Note: the PDK is modified. The flow below ran on ASAP7 with modified .lib files, in which the cells' delays, pin capacitances and power were randomly rescaled. The results are therefore not those of the original ASAP7. The other PDK files (.lef, .gds, wire RC) are unchanged.

### config.mk
export PLATFORM = asap7
export DESIGN_NAME = acc_int_add
export DESIGN_NICKNAME = d
export VERILOG_FILES = /design/src/rtl/acc_int_add.sv
export SDC_FILE = /design/constraint.sdc
export NUM_CORES = 1
export LEC_CHECK = 0
export BUFFER_PORTS_ARGS = -buffer_cell BUFx3_ASAP7_75t_R
export CAP_MARGIN = 0
export CORE_MARGIN = 1
export CORE_UTILIZATION = 40
export CORNER = TC
export CTS_CLUSTER_DIAMETER = 30
export CTS_CLUSTER_SIZE = 24
export DETAILED_ROUTE_END_ITERATION = 12
export PLACE_DENSITY = 0.66
export SLEW_MARGIN = 10
export SYNTH_ARGS = -nofsm -noshare
export SYNTH_HDL_FRONTEND = slang
export SYNTH_SLANG_ARGS = --single-unit
export TC_NLDM_LIB_FILES = /design/modified/asap7sc7p5t_AO_RVT_TT_nldm_211120.lib /design/modified/asap7sc7p5t_INVBUF_RVT_TT_nldm_220122.lib /design/modified/asap7sc7p5t_OA_RVT_TT_nldm_211120.lib /design/modified/asap7sc7p5t_SIMPLE_RVT_TT_nldm_211120.lib /design/modified/asap7sc7p5t_SEQ_RVT_TT_nldm_220123.lib
### constraint.sdc
# times in ps, capacitances in fF
create_clock -name clk -period 480 [get_ports clk]
set_input_delay 96 -clock clk [delete_from_list [all_inputs] [get_ports clk]]
set_output_delay 96 -clock clk [all_outputs]
set_load 1 [all_outputs]
### src/rtl/acc_int_add.sv
// Two-stage registered adder with carry-out, signed overflow and valid sideband.
// Define ACC_INT_ADD_CLKGATE_EN to enable reg_en gating of the low data bits.
module acc_int_add #(
  parameter int DATA_PATH_BITWIDTH = 32,
  parameter int CLKGATED_BITWIDTH  = 16
) (
  input  logic                          clk,
  input  logic                          rst,
  input  logic                          reg_en,
  input  logic                          in_valid,
  input  logic [DATA_PATH_BITWIDTH-1:0] a,
  input  logic [DATA_PATH_BITWIDTH-1:0] b,
  output logic [DATA_PATH_BITWIDTH-1:0] c,
  output logic                          cout,
  output logic                          ovf,
  output logic                          out_valid
);

  localparam int W = DATA_PATH_BITWIDTH;
  localparam int G = CLKGATED_BITWIDTH;
  localparam logic [W-1:0] ALL_ONES = '1;
  // Mask of gated low bits; shifting by W yields zero, which covers G = 0.
  localparam logic [W-1:0] LOW_MASK = ALL_ONES >> (W - G);

  logic [W-1:0] ra, rb;
  logic [W-1:0] ra_d, rb_d, c_d;
  logic [W:0]   sum;
  logic         ovf_d;
  logic         valid_q;
  logic         load_low;

`ifdef ACC_INT_ADD_CLKGATE_EN
  logic en_q;

  always_ff @(posedge clk or negedge rst) begin
    if (!rst) en_q <= 1'b0;
    else      en_q <= reg_en;
  end

  assign load_low = en_q;
`else
  logic unused_reg_en;

  assign unused_reg_en = reg_en;
  assign load_low      = 1'b1;
`endif

  // Sum uses the registered (possibly held) low bits, so the carry into bit G
  // stays consistent with the low half currently stored in ra/rb.
  always_comb begin
    sum   = {1'b0, ra} + {1'b0, rb};
    ovf_d = (ra[W-1] == rb[W-1]) && (sum[W-1] != ra[W-1]);
    ra_d  = (a & ~LOW_MASK) | ((load_low ? a : ra) & LOW_MASK);
    rb_d  = (b & ~LOW_MASK) | ((load_low ? b : rb) & LOW_MASK);
    c_d   = (sum[W-1:0] & ~LOW_MASK) | ((load_low ? sum[W-1:0] : c) & LOW_MASK);
  end

  always_ff @(posedge clk or negedge rst) begin
    if (!rst) begin
      ra        <= '0;
      rb        <= '0;
      c         <= '0;
      cout      <= 1'b0;
      ovf       <= 1'b0;
      valid_q   <= 1'b0;
      out_valid <= 1'b0;
    end else begin
      ra        <= ra_d;
      rb        <= rb_d;
      c         <= c_d;
      cout      <= sum[W];
      ovf       <= ovf_d;
      valid_q   <= in_valid;
      out_valid <= valid_q;
    end
  end

endmodule

### asap7_excerpts/config.mk
# Excerpt of asap7/config.mk
# The design's config.mk overrides what is set with ?=.
export DONT_USE_CELLS          = *x1p*_ASAP7* *xp*_ASAP7*
export DONT_USE_CELLS          += SDF* ICG*
export IO_PLACER_H             ?= M4
export IO_PLACER_V             ?= M5
export MIN_ROUTING_LAYER       ?= M2
export MIN_CLK_ROUTING_LAYER   ?= M4
export MAX_ROUTING_LAYER       ?= M7
### asap7_excerpts/tech.lef
# Excerpt of asap7/lef/asap7_tech_1x_201209.lef
LAYER M2
  TYPE ROUTING ;
  DIRECTION HORIZONTAL ;
  WIDTH 0.018 ;
  PITCH 0.045 0.036 ;
END M2
LAYER M3
  TYPE ROUTING ;
  DIRECTION VERTICAL ;
  PITCH 0.036 ;
  WIDTH 0.018 ;
END M3
LAYER M4
  TYPE ROUTING ;
  DIRECTION HORIZONTAL ;
  PITCH 0.048 ;
  WIDTH 0.024 ;
END M4
LAYER M5
  TYPE ROUTING ;
  DIRECTION VERTICAL ;
  PITCH 0.048 ;
  WIDTH 0.024 ;
END M5
LAYER M6
  TYPE ROUTING ;
  DIRECTION HORIZONTAL ;
  PITCH 0.064 ;
  WIDTH 0.032 ;
END M6
LAYER M7
  TYPE ROUTING ;
  DIRECTION VERTICAL ;
  PITCH 0.064 ;
  WIDTH 0.032 ;
  TYPE ROUTING ;
  DIRECTION VERTICAL ;
END M7
# Excerpt of asap7/lef/asap7sc7p5t_28_R_1x_220121a.lef
SITE asap7sc7p5t
  CLASS CORE ;
  SIZE 0.054 BY 0.270 ;
END asap7sc7p5t
### asap7_excerpts/setRC.tcl
# Excerpt of asap7/setRC.tcl
# kohm/um and fF/um, for estimates until the routed wires are extracted.
set_layer_rc -layer M2 -resistance 4.62311E-02 -capacitance 1.84542E-01
set_layer_rc -layer M3 -resistance 3.63251E-02 -capacitance 1.53955E-01
set_layer_rc -layer M4 -resistance 2.03083E-02 -capacitance 1.89434E-01
set_layer_rc -layer M5 -resistance 1.93005E-02 -capacitance 1.71593E-01
set_layer_rc -layer M6 -resistance 1.18619E-02 -capacitance 1.76146E-01
set_layer_rc -layer M7 -resistance 1.25311E-02 -capacitance 1.47030E-01
set_wire_rc -signal -resistance 3.23151E-02 -capacitance 1.73323E-01
set_wire_rc -clock -resistance 5.13971E-02 -capacitance 1.44549E-01
### asap7_excerpts/modified/cells.lib
/* Modified .lib (not the original ASAP7 values) */
/* An excerpt, not the whole library; the values are the modified ones that the flow read. It holds,
   for a selection of cell families, the type with the most total area after synthesis. It also
   covers part of the worst setup path after synthesis. Delay tables are given for some arcs of that
   path, cut to the rows and columns near its slews and loads. Of an arc's conditions, only those
   that set its delay on the path are kept. The other tables are samples, cut to their first index
   points. All files have the units and conditions of the first. Other cells, attributes and tables
   are omitted. */
/* /design/modified/asap7sc7p5t_AO_RVT_TT_nldm_211120.lib (modified) */
library (asap7sc7p5t_AO_RVT_TT_nldm_211120) {
  delay_model : table_lookup;
  capacitive_load_unit (1,ff);
  leakage_power_unit : "1pW";
  time_unit : "1ps";
  voltage_unit : "1V";
  nom_voltage : 0.7;
  lu_table_template (delay_template_7x7_x1) {
    variable_1 : input_net_transition;
    variable_2 : total_output_net_capacitance;
  }
  cell (AO21x1_ASAP7_75t_R) {
    area : 0.08748;
    leakage_power () {
      value : 217.186;
    }
    pin (Y) {
      direction : output;
      function : "(A1 * A2) + (B)";
    }
    pin (A1) {
      direction : input;
      capacitance : 0.417019;
    }
    pin (A2) {
      direction : input;
      capacitance : 0.427515;
    }
    pin (B) {
      direction : input;
      capacitance : 0.428053;
    }
  }
  cell (AO221x1_ASAP7_75t_R) {
    area : 0.1458;
    pin (Y) {
      direction : output;
      function : "(A1 * A2) + (B1 * B2) + (C)";
      timing () {
        related_pin : "B1";
        timing_sense : positive_unate;
        timing_type : combinational;
        when : "(A1 * !A2 * B2 * !C)";
        cell_fall (delay_template_7x7_x1) {
          index_1 ("5, 10, 20, 40");
          index_2 ("0.72, 1.44, 2.88");
          values ( \
            "33.338, 37.7933, 45.1345", \
            "34.8922, 39.3333, 46.6848", \
            "38.1962, 42.6323, 49.9832", \
            "45.3768, 49.8819, 57.1687" \
          );
        }
      }
    }
    pin (A1) {
      direction : input;
      capacitance : 0.353932;
    }
    pin (A2) {
      direction : input;
      capacitance : 0.328205;
    }
    pin (B1) {
      direction : input;
      capacitance : 0.388377;
    }
    pin (B2) {
      direction : input;
      capacitance : 0.363715;
    }
    pin (C) {
      direction : input;
      capacitance : 0.361243;
    }
  }
}
/* /design/modified/asap7sc7p5t_INVBUF_RVT_TT_nldm_220122.lib (modified) */
library (asap7sc7p5t_INVBUF_RVT_TT_nldm_211120) {
  lu_table_template (delay_template_7x7_x1) {
    variable_1 : input_net_transition;
    variable_2 : total_output_net_capacitance;
  }
  cell (BUFx2_ASAP7_75t_R) {
    area : 0.0729;
    leakage_power () {
      value : 296.044;
    }
    pin (Y) {
      direction : output;
      function : "A";
      timing () {
        related_pin : "A";
        timing_sense : positive_unate;
        timing_type : combinational;
        cell_rise (delay_template_7x7_x1) {
          index_1 ("5, 10, 20");
          index_2 ("1.44, 2.88");
          values ( \
            "14.2255, 17.0106", \
            "15.7187, 18.4453", \
            "18.4324, 21.1775" \
          );
        }
      }
    }
    pin (A) {
      direction : input;
      capacitance : 0.36331;
    }
  }
  cell (INVx1_ASAP7_75t_R) {
    area : 0.04374;
    leakage_power () {
      value : 64.9717;
    }
    pin (Y) {
      direction : output;
      function : "!A";
      timing () {
        related_pin : "A";
        timing_sense : negative_unate;
        timing_type : combinational;
        cell_rise (delay_template_7x7_x1) {
          index_1 ("5, 10, 20");
          index_2 ("0.72, 1.44");
          values ( \
            "9.80815, 13.9746", \
            "12.3531, 16.4946", \
            "16.4623, 21.6814" \
          );
        }
      }
    }
    pin (A) {
      direction : input;
      capacitance : 0.526939;
    }
  }
}
/* /design/modified/asap7sc7p5t_OA_RVT_TT_nldm_211120.lib (modified) */
library (asap7sc7p5t_OA_RVT_TT_nldm_211120) {
  lu_table_template (delay_template_7x7_x1) {
    variable_1 : input_net_transition;
    variable_2 : total_output_net_capacitance;
  }
  power_lut_template (power_template_7x7_x1) {
    variable_1 : input_transition_time;
    variable_2 : total_output_net_capacitance;
  }
  cell (OA21x2_ASAP7_75t_R) {
    area : 0.10206;
    leakage_power () {
      value : 318.301;
    }
    pin (Y) {
      direction : output;
      function : "(A1 * B) + (A2 * B)";
      internal_power () {
        related_pin : "B";
        when : "(!A1 * A2)";
        rise_power (power_template_7x7_x1) {
          index_1 ("5, 10, 20");
          index_2 ("1.44, 2.88, 5.76");
          values ( \
            "0.207675, 0.21771, 0.227893", \
            "0.203247, 0.212981, 0.223423", \
            "0.198244, 0.20275, 0.214091" \
          );
        }
      }
    }
    pin (A1) {
      direction : input;
      capacitance : 0.454841;
    }
    pin (A2) {
      direction : input;
      capacitance : 0.479611;
    }
    pin (B) {
      direction : input;
      capacitance : 0.469576;
    }
  }
  cell (OA221x2_ASAP7_75t_R) {
    area : 0.23328;
    pin (Y) {
      direction : output;
      function : "(A1 * B1 * C) + (A1 * B2 * C) + (A2 * B1 * C) + (A2 * B2 * C)";
      timing () {
        related_pin : "A1";
        timing_sense : positive_unate;
        timing_type : combinational;
        when : "(!A2 * B1 * B2 * C)";
        cell_fall (delay_template_7x7_x1) {
          index_1 ("10, 20, 40");
          index_2 ("1.44, 2.88");
          values ( \
            "33.5074, 37.0276", \
            "35.7769, 39.285", \
            "40.3858, 43.8818" \
          );
        }
      }
    }
    pin (A1) {
      direction : input;
      capacitance : 0.710164;
    }
    pin (A2) {
      direction : input;
      capacitance : 0.761048;
    }
    pin (B1) {
      direction : input;
      capacitance : 0.695027;
    }
    pin (B2) {
      direction : input;
      capacitance : 0.748295;
    }
    pin (C) {
      direction : input;
      capacitance : 0.736462;
    }
  }
}
/* /design/modified/asap7sc7p5t_SIMPLE_RVT_TT_nldm_211120.lib (modified) */
library (asap7sc7p5t_SIMPLE_RVT_TT_nldm_211120) {
  lu_table_template (delay_template_7x7_x1) {
    variable_1 : input_net_transition;
    variable_2 : total_output_net_capacitance;
  }
  power_lut_template (power_template_7x7_x1) {
    variable_1 : input_transition_time;
    variable_2 : total_output_net_capacitance;
  }
  cell (AND2x2_ASAP7_75t_R) {
    area : 0.08748;
    leakage_power () {
      value : 351.997;
    }
    pin (Y) {
      direction : output;
      function : "(A * B)";
      timing () {
        related_pin : "A";
        timing_sense : positive_unate;
        timing_type : combinational;
        cell_rise (delay_template_7x7_x1) {
          index_1 ("5, 10");
          index_2 ("1.44, 2.88, 5.76");
          values ( \
            "21.1913, 25.099, 31.8882", \
            "22.5123, 26.4082, 33.2235" \
          );
        }
      }
    }
    pin (A) {
      direction : input;
      capacitance : 0.425327;
    }
    pin (B) {
      direction : input;
      capacitance : 0.463163;
    }
  }
  cell (FAx1_ASAP7_75t_R) {
    area : 0.20412;
    pin (CON) {
      direction : output;
      function : "(!A * !B) + (!A * !CI) + (!B * !CI)";
      timing () {
        related_pin : "CI";
        timing_sense : negative_unate;
        timing_type : combinational;
        when : "(A * !B)";
        cell_fall (delay_template_7x7_x1) {
          index_1 ("10, 20, 40, 80");
          index_2 ("0.72, 1.44, 2.88");
          values ( \
            "16.4122, 20.8705, 29.6027", \
            "19.6407, 24.1271, 32.9577", \
            "25.4193, 30.8661, 39.6904", \
            "33.2037, 40.2983, 52.0557" \
          );
        }
      }
    }
    pin (SN) {
      direction : output;
      function : "(A * B * !CI) + (A * !B * CI) + (!A * B * CI) + (!A * !B * !CI)";
    }
    pin (A) {
      direction : input;
      capacitance : 1.88177;
    }
    pin (B) {
      direction : input;
      capacitance : 2.05661;
    }
    pin (CI) {
      direction : input;
      capacitance : 1.53929;
    }
  }
  cell (MAJx2_ASAP7_75t_R) {
    area : 0.13122;
    leakage_power () {
      value : 432.61;
    }
    pin (Y) {
      direction : output;
      function : "(A * B) + (A * C) + (B * C)";
    }
    pin (A) {
      direction : input;
      capacitance : 0.615547;
    }
    pin (B) {
      direction : input;
      capacitance : 1.16154;
    }
    pin (C) {
      direction : input;
      capacitance : 0.98778;
    }
  }
  cell (NAND2x1_ASAP7_75t_R) {
    area : 0.08748;
    leakage_power () {
      value : 177.909;
    }
    pin (Y) {
      direction : output;
      function : "(!A) + (!B)";
      timing () {
        related_pin : "B";
        timing_sense : negative_unate;
        timing_type : combinational;
        cell_rise (delay_template_7x7_x1) {
          index_1 ("5, 10, 20");
          index_2 ("0.72, 1.44");
          values ( \
            "6.56682, 8.95643", \
            "7.92636, 10.2715", \
            "10.3806, 13.0883" \
          );
        }
      }
    }
    pin (A) {
      direction : input;
      capacitance : 0.881263;
    }
    pin (B) {
      direction : input;
      capacitance : 0.881395;
    }
  }
  cell (NOR2x1_ASAP7_75t_R) {
    area : 0.08748;
    leakage_power () {
      value : 110.785;
    }
    pin (Y) {
      direction : output;
      function : "(!A * !B)";
      timing () {
        related_pin : "B";
        timing_sense : negative_unate;
        timing_type : combinational;
        cell_rise (delay_template_7x7_x1) {
          index_1 ("20, 40");
          index_2 ("1.44, 2.88");
          values ( \
            "19.7815, 27.0288", \
            "25.5174, 34.8257" \
          );
        }
      }
    }
    pin (A) {
      direction : input;
      capacitance : 1.02139;
    }
    pin (B) {
      direction : input;
      capacitance : 1.03752;
    }
  }
  cell (OR2x2_ASAP7_75t_R) {
    area : 0.08748;
    leakage_power () {
      value : 201.249;
    }
    pin (Y) {
      direction : output;
      function : "(A) + (B)";
    }
    pin (A) {
      direction : input;
      capacitance : 0.405374;
    }
    pin (B) {
      direction : input;
      capacitance : 0.416611;
    }
  }
  cell (OR5x1_ASAP7_75t_R) {
    area : 0.11664;
    pin (Y) {
      direction : output;
      function : "(A) + (B) + (C) + (D) + (E)";
      timing () {
        related_pin : "B";
        timing_sense : positive_unate;
        timing_type : combinational;
        cell_fall (delay_template_7x7_x1) {
          index_1 ("10, 20");
          index_2 ("0.72, 1.44");
          values ( \
            "44.6529, 49.5594", \
            "46.9447, 51.8562" \
          );
        }
      }
    }
    pin (A) {
      direction : input;
      capacitance : 0.413329;
    }
    pin (B) {
      direction : input;
      capacitance : 0.375734;
    }
    pin (C) {
      direction : input;
      capacitance : 0.374405;
    }
    pin (D) {
      direction : input;
      capacitance : 0.374909;
    }
    pin (E) {
      direction : input;
      capacitance : 0.404755;
    }
  }
  cell (TIEHIx1_ASAP7_75t_R) {
    area : 0.04374;
    leakage_power () {
      value : 1.09604;
    }
    pin (H) {
      direction : output;
      function : "1";
    }
  }
  cell (XOR2x2_ASAP7_75t_R) {
    area : 0.16038;
    leakage_power () {
      value : 413.98;
    }
    pin (Y) {
      direction : output;
      function : "(A * !B) + (!A * B)";
      timing () {
        related_pin : "A";
        timing_sense : positive_unate;
        timing_type : combinational;
        when : "!B";
        cell_rise (delay_template_7x7_x1) {
          index_1 ("5, 10, 20");
          index_2 ("1.44, 2.88");
          values ( \
            "25.757, 30.1253", \
            "27.1058, 31.4711", \
            "29.6069, 33.9518" \
          );
        }
      }
      internal_power () {
        related_pin : "B";
        when : "!A";
        rise_power (power_template_7x7_x1) {
          index_1 ("5, 10, 20");
          index_2 ("1.44, 2.88");
          values ( \
            "0.209943, 0.216508", \
            "0.206971, 0.2139", \
            "0.204016, 0.210185" \
          );
        }
      }
    }
    pin (A) {
      direction : input;
      capacitance : 0.755086;
    }
    pin (B) {
      direction : input;
      capacitance : 0.797065;
    }
  }
}
/* /design/modified/asap7sc7p5t_SEQ_RVT_TT_nldm_220123.lib (modified) */
library (asap7sc7p5t_SEQ_RVT_TT_nldm_220123) {
  lu_table_template (delay_template_7x7) {
    variable_1 : input_net_transition;
    variable_2 : total_output_net_capacitance;
  }
  power_lut_template (passive_power_template_7x1) {
    variable_1 : input_transition_time;
  }
  cell (DFFASRHQNx1_ASAP7_75t_R) {
    area : 0.37908;
    leakage_power () {
      value : 398.206;
    }
    pin (QN) {
      direction : output;
      function : "IQN";
      timing () {
        related_pin : "CLK";
        timing_sense : non_unate;
        timing_type : rising_edge;
        cell_fall (delay_template_7x7) {
          index_1 ("5, 10");
          index_2 ("0.72, 1.44, 2.88");
          values ( \
            "53.3626, 59.2957, 68.5604", \
            "55.1084, 61.0551, 70.3243" \
          );
        }
      }
    }
    pin (CLK) {
      direction : input;
      capacitance : 0.467528;
      internal_power () {
        when : "(!D * !RESETN * !SETN * !QN)";
        rise_power (passive_power_template_7x1) {
          index_1 ("5, 10");
          values ( \
            "0.312406, 0.309006" \
          );
        }
      }
    }
    pin (D) {
      direction : input;
      capacitance : 0.567296;
    }
    pin (RESETN) {
      direction : input;
      capacitance : 0.747188;
    }
    pin (SETN) {
      direction : input;
      capacitance : 1.09024;
    }
    ff (IQN,IQNN) {
      clear : "!SETN";
      clocked_on : "CLK";
      next_state : "!D";
      preset : "!RESETN";
    }
  }
}
Results with the modified .lib:
Word level (Yosys, flattened, before mapping)
Index checks and enable logic that the tools add are counted.
W data, S select, Z words.

word-level totals
  register bits = 100
  input bits = 68
  output and inout bits = 35
  word-level logic and storage cells = 14

cells by class
  add/sub/neg operators = 1
  equality and inequality tests = 2
  bitwise gates (word level) = 3
  reduce and logical (&&, ||, !) cells = 1

operators with widths
  cell                 number
  $or A32 B16 Y32      3
  $add A32 B32 Y33     1
  $eq A1 B1 Y1         1
  $logic_and A1 B1 Y1  1
  $ne A1 B1 Y1         1

Depth between registers and ports, before layout
  word-level depth = 3
  gate-level depth with buffers = 9
  depth with buffers taken out = 9

Least setup slack after synthesis
Ideal clock, no wire load.

  path kind = register -> register
  start = reg ra[0]
  end = reg cout
  library setup time = 19.3 ps
  arrival = 359.9 ps
  slack = 100.8 ps
  stages on the path, launching flop included = 10
  path buffers = 0
  clock period less this slack = 379.2 ps
  cell sequence = DFFASRHQNx1 -> NOR2x1 -> FAx1 -> OA221x2 -> OR5x1 -> AO21x1 -> AO221x1 -> OA221x2 -> OR4x1 -> NAND2x1

between the ends
  longest elaborated chain between the ends = 1

RTL lines
  item                    line  RTL
  from (decl)             25    logic [W-1:0] ra, rb;
  from (signal assigned)  68    ra <= ra_d;
  $add A32 B32 Y33        51    sum = {1'b0, ra} + {1'b0, rb};
  named net sum[32]       27    logic [W:0] sum;
  to (signal assigned)    71    cout <= sum[W];
  to (decl)               14    output logic cout,

The timed path passes the listed nets, and every way through them passes these cells.

Worst setup path after layout
Same ends and word-level chain as after synthesis.

Cells and area after synthesis, for the excerpt's cell types
instances and area
  cell type         number  total area (um^2)
  DFFASRHQNx1       100     37.908
  XOR2x2            35      5.613
  OA21x2            34      3.470
  MAJx2             25      3.280
  OR2x2             29      2.537
  NAND2x1           27      2.362
  INVx1             45      1.968
  AO21x1            17      1.487
  AND2x2            16      1.400
  NOR2x1            9       0.787
  OA221x2           3       0.700
  AO221x1           4       0.583
  BUFx2             8       0.583
  FAx1              1       0.204
  OR5x1             1       0.117
  TIEHIx1           1       0.044
  other types (20)  79      11.256
  all cells         434     74.300

Worst setup path after synthesis, arc by arc
Ideal clock, no wire load.

launch
  path kind = register -> register
  clock arrival at the launching flip-flop = 0.0 ps

arc by arc
  cell type    arc        edges         slew at the input (ps)  output load (fF)  cell delay (ps)
  DFFASRHQNx1  CLK -> QN  rise -> fall  0.0                     2.75              65.9
  NOR2x1       B -> Y     fall -> rise  38.0                    1.54              25.5
  FAx1         CI -> CON  rise -> fall  31.6                    1.53              28.6
  OA221x2      C -> Y     fall -> fall  36.9                    0.82              31.0
  OR5x1        B -> Y     fall -> fall  10.5                    1.26              48.4
  AO21x1       A1 -> Y    fall -> fall  21.9                    1.20              33.5
  AO221x1      B1 -> Y    fall -> fall  16.3                    1.17              39.7
  OA221x2      A1 -> Y    fall -> fall  18.9                    1.62              36.0
  OR4x1        D -> Y     fall -> fall  12.9                    0.88              42.3
  NAND2x1      B -> Y     fall -> rise  16.4                    0.57              9.0

at the end point
  arrival = 359.9 ps
  data required time = 460.7 ps
  slack = 100.8 ps

Results with the modified .lib:
==> results.rst <==
.. list-table::
   :header-rows: 1

   * - Metric
     - Value
   * - Max incr delay on CP
     - 76 ps
   * - Count of distinct cell types in the synthesized netlist
     - 36
   * - Via count of the routed design
     - 4445
   * - Routing usage on M2
     - 14.0%
   * - Number of synthesized register bits
     - 100
   * - Arr. time, crit path
     - 453 ps
   * - Critical Path Start Type
     - register
   * - Most common cell on crit path
     - OA221x2
   * - Cell with the largest stage delay on the worst path
     - DFFASRHQNx1
   * - Maximum clock skew at final layout
     - 4.58 ps
   * - Final-report hold violation count
     - 0
   * - Final #Nets
     - 707
   * - Total global-route track usage
     - 6.31%
   * - Height of the chip
     - 15.6 um
   * - Fillers
     - 960
   * - Fraction of layout instances using a drive strength above 1
     - 46.6%
   * - Max Clk Rate
     - 2390 MHz
   * - Minimum hold slack
     - 35.9 ps
   * - CORE AREA
     - 183 um^2
   * - Measured slew at the worst slew-check pin
     - 159 ps
   * - CTS tree
     - done
   * - Minimum clock period after layout
     - 418 ps
   * - Final period util
     - 87.1%
   * - Area growth syn-to-layout
     - 23.0%
   * - Worst skew pair latency
     - 53 ps
   * - Buffers added on ports
     - 101
   * - Final antenna-violating net count
     - 0
   * - Class of the most critical hold timing path
     - input pin to register
   * - Warning count from the yosys run
     - 1
   * - I/O pin cnt
     - 103
   * - Total length of routed wires
     - 1230 um
   * - Post CTS Setup Buffer Count
     - 0
   * - Number of sinks driven by the clock tree
     - 100
   * - Class of the most critical setup path
     - register to register
   * - Final-layout setup total negative slack
     - 0 ps
   * - Number of setup violations in the final report
     - 0
   * - Worst setup EP type
     - register
   * - Initial Util
     - 40.6%
   * - Peak supply drop
     - 1.73 mV
   * - Final Wtd Congestion
     - 0.553
   * - Wire length of the first global-routing pass
     - 1990 um
   * - Most Crowded Layer GR
     - M2
   * - M4 Resource Use GR
     - 2.43%
   * - DR WL/cell
     - 1.65 um
   * - Die boundary width
     - 15.6 um
   * - Maximum fanout encountered on the critical timing path
     - 4
   * - Slew margin rel.
     - 50.3%
   * - Clock transition at the register clock pins on the worst setup and hold paths after CTS
     - 25 ps
   * - Number of maximum-capacitance constraint violations
     - 0
   * - Inserted Diodes
     - 0
   * - Power Dens Cells
     - 6380 nW/um^2
   * - M3 track utilization from global routing
     - 12.1%
   * - Die footprint
     - 244 um^2
   * - Pin count of the biggest net entering global routing
     - 57
   * - HPWL after detailed placement
     - 1020 um
   * - Result of the run
     - completed
   * - Quantity of hold-fixing buffers added after cts
     - 0
   * - Count of H-tree levels built during CTS
     - 3
   * - Required time reported for the critical path endpoint
     - 515 ps
   * - Number of global-route vias before repair
     - 4313
   * - Max Buffers Root-to-Sink
     - 2
   * - Detailed router's first-iteration violation count
     - 148
   * - DRC viols
     - 0
   * - Top library cells by usage in the layout, fill and taps aside
     - 101 x BUFx3, 100 x DFFASRHQNx1, 100 x TIEHIx1, 45 x INVx1, 35 x XOR2x2
   * - Final number of max-transition violations
     - 0
   * - Cells after Synth
     - 434
   * - Share of the yosys chip area belonging to registers
     - 51.0%
   * - CTS root buffer
     - BUFx4
   * - Number of cells upsized or downsized after cts
     - 0
   * - Critical-path cell list
     - NOR2x1, FAx1, OA221x2, OR5x1, AO21x1, AO221x1, OA221x2, OR4x1, NAND2x1
   * - Number of placement rows
     - 50
   * - Setup repair after global routing missed its margin
     - no
   * - Static Leakage
     - 98.4 nW
   * - Avg Synthesized Cell Area
     - 0.171 um^2
   * - Mean number of vias per cell
     - 5.99
   * - Overall overflow remaining after global route
     - 0
   * - Number of buffers added by the clock tree synthesis step
     - 9
   * - Post-synthesis instance area
     - 74.3 um^2
   * - Commonest non-fill, non-tap cell in the layout
     - BUFx3
   * - First-pass detailed-route iteration total
     - 2
## layer usage
metal | up-vias | routed length, um
M1 | 1731 | -
M2 | 2420 | 473
M3 | 227 | 592
M4 | 67 | 94
M5 | 0 | 67
M6 | 0 | 0
M7 | - | 0
## metrics by stage
step	cell area [um^2]	util [%]	power [mW]	cells	setup WS, ps
3_3_place_gp	89.9	49.2	0.463	727	72.7
6_report	91.4	50.0	0.583	742	62.2
5_1_grt	91.4	50.0	0.604	742	49.2
3_5_place_dp	89.9	49.2	0.464	727	71.4
2_1_floorplan	78.6	-	0.406	533	101
4_1_cts	91.4	50.0	0.588	742	64.4
## logic make-up after synthesis
| family | synth area share, % |
|---|---|
| compound gates | 13.8 |
| xor+xnor | 14.1 |
| fa+ha+maj | 4.69 |
| buf+inv | 3.43 |
| flops | 51.0 |
| other cells | 0.0589 |
| simple gates | 12.9 |
## sequential cells by signal, summed over array words and instances, names as in the netlist
register and cells:
c 32, cout 1, out_valid 1, ovf 1, ra 32, rb 32, valid_q 1
## Yosys cell counts
master       number  area (um^2)
NAND3x1           3        0.481
AO211x2           1        0.233
OAI22x1           1        0.146
AOI21x1           1        0.117
AO22x1            1        0.131
AND4x1            2        0.204
OR5x1             1        0.117
INVx1            45         1.97
OA22x2            2        0.292
AO21x2            1        0.102
AND3x1            2        0.175
XOR2x2           35         5.61
OA221x2           3        0.700
OR2x2            29         2.54
AOI221x1          1        0.204
AOI211x1          2        0.350
AO221x1           4        0.583
XNOR2x2          26         4.17
XNOR2x1           4        0.700
OA31x2            5         1.09
AND5x1            3        0.350
OAI21x1           6        0.700
NOR2x1            9        0.787
AO21x1           17         1.49
TIEHIx1           1       0.0437
OA211x2           4        0.467
OA21x2           34         3.47
AND2x2           16         1.40
OR4x1             2        0.204
DFFASRHQNx1     100         37.9
AO222x2           1        0.175
MAJx2            25         3.28
NAND2x1          27         2.36
FAx1              1        0.204
BUFx2             8        0.583
OR3x1            11        0.962
## final cells by class
| cell class | count | area (um^2) | area share, % |
|---|---|---|---|
| flip-flops and latches | 100 | 37.9 | 41.5 |
| multi-input cells | 280 | 33.8 | 37.0 |
| repair buffers | 102 | 8.98 | 9.83 |
| tie cells | 100 | 4.37 | 4.79 |
| well taps | 100 | 2.92 | 3.19 |
| inverters | 45 | 1.97 | 2.15 |
| clock buffers | 10 | 1.04 | 1.13 |
| clock inverters | 5 | 0.423 | 0.463 |
## where the power goes
| group | total, mW | switching (mW) | internal (mW) |
|---|---|---|---|
| sequential | 0.285 | 0.0145 | 0.271 |
| combinational | 0.171 | 0.0645 | 0.106 |
| clock | 0.127 | 0.0772 | 0.0498 |
| total | 0.583 | 0.156 | 0.427 |
## final timing paths
path / from / endpoint / slack, ps / depth (start not counted)
max in group asynchronous: rst / ra[23] / 328 / 2
worst min register to register: valid_q / out_valid / 51 / 1
worst max register to register: ra[0] / cout / 62 / 9
worst min-delay path: a[2] / ra[2] / 36 / 1
worst max-delay path: ra[0] / cout / 62 / 9
min in group asynchronous: rst / rb[2] / 47 / 1
## critical path, delay by kind of cell (launching register included)
family	cells	cell delay (ps)
adders and majority gates	1	30
and+or+nand+nor	4	134
AOI/OAI and AO/OA	4	159
DFF	1	76
No activity file was read; power rests on OpenSTA's default activity.
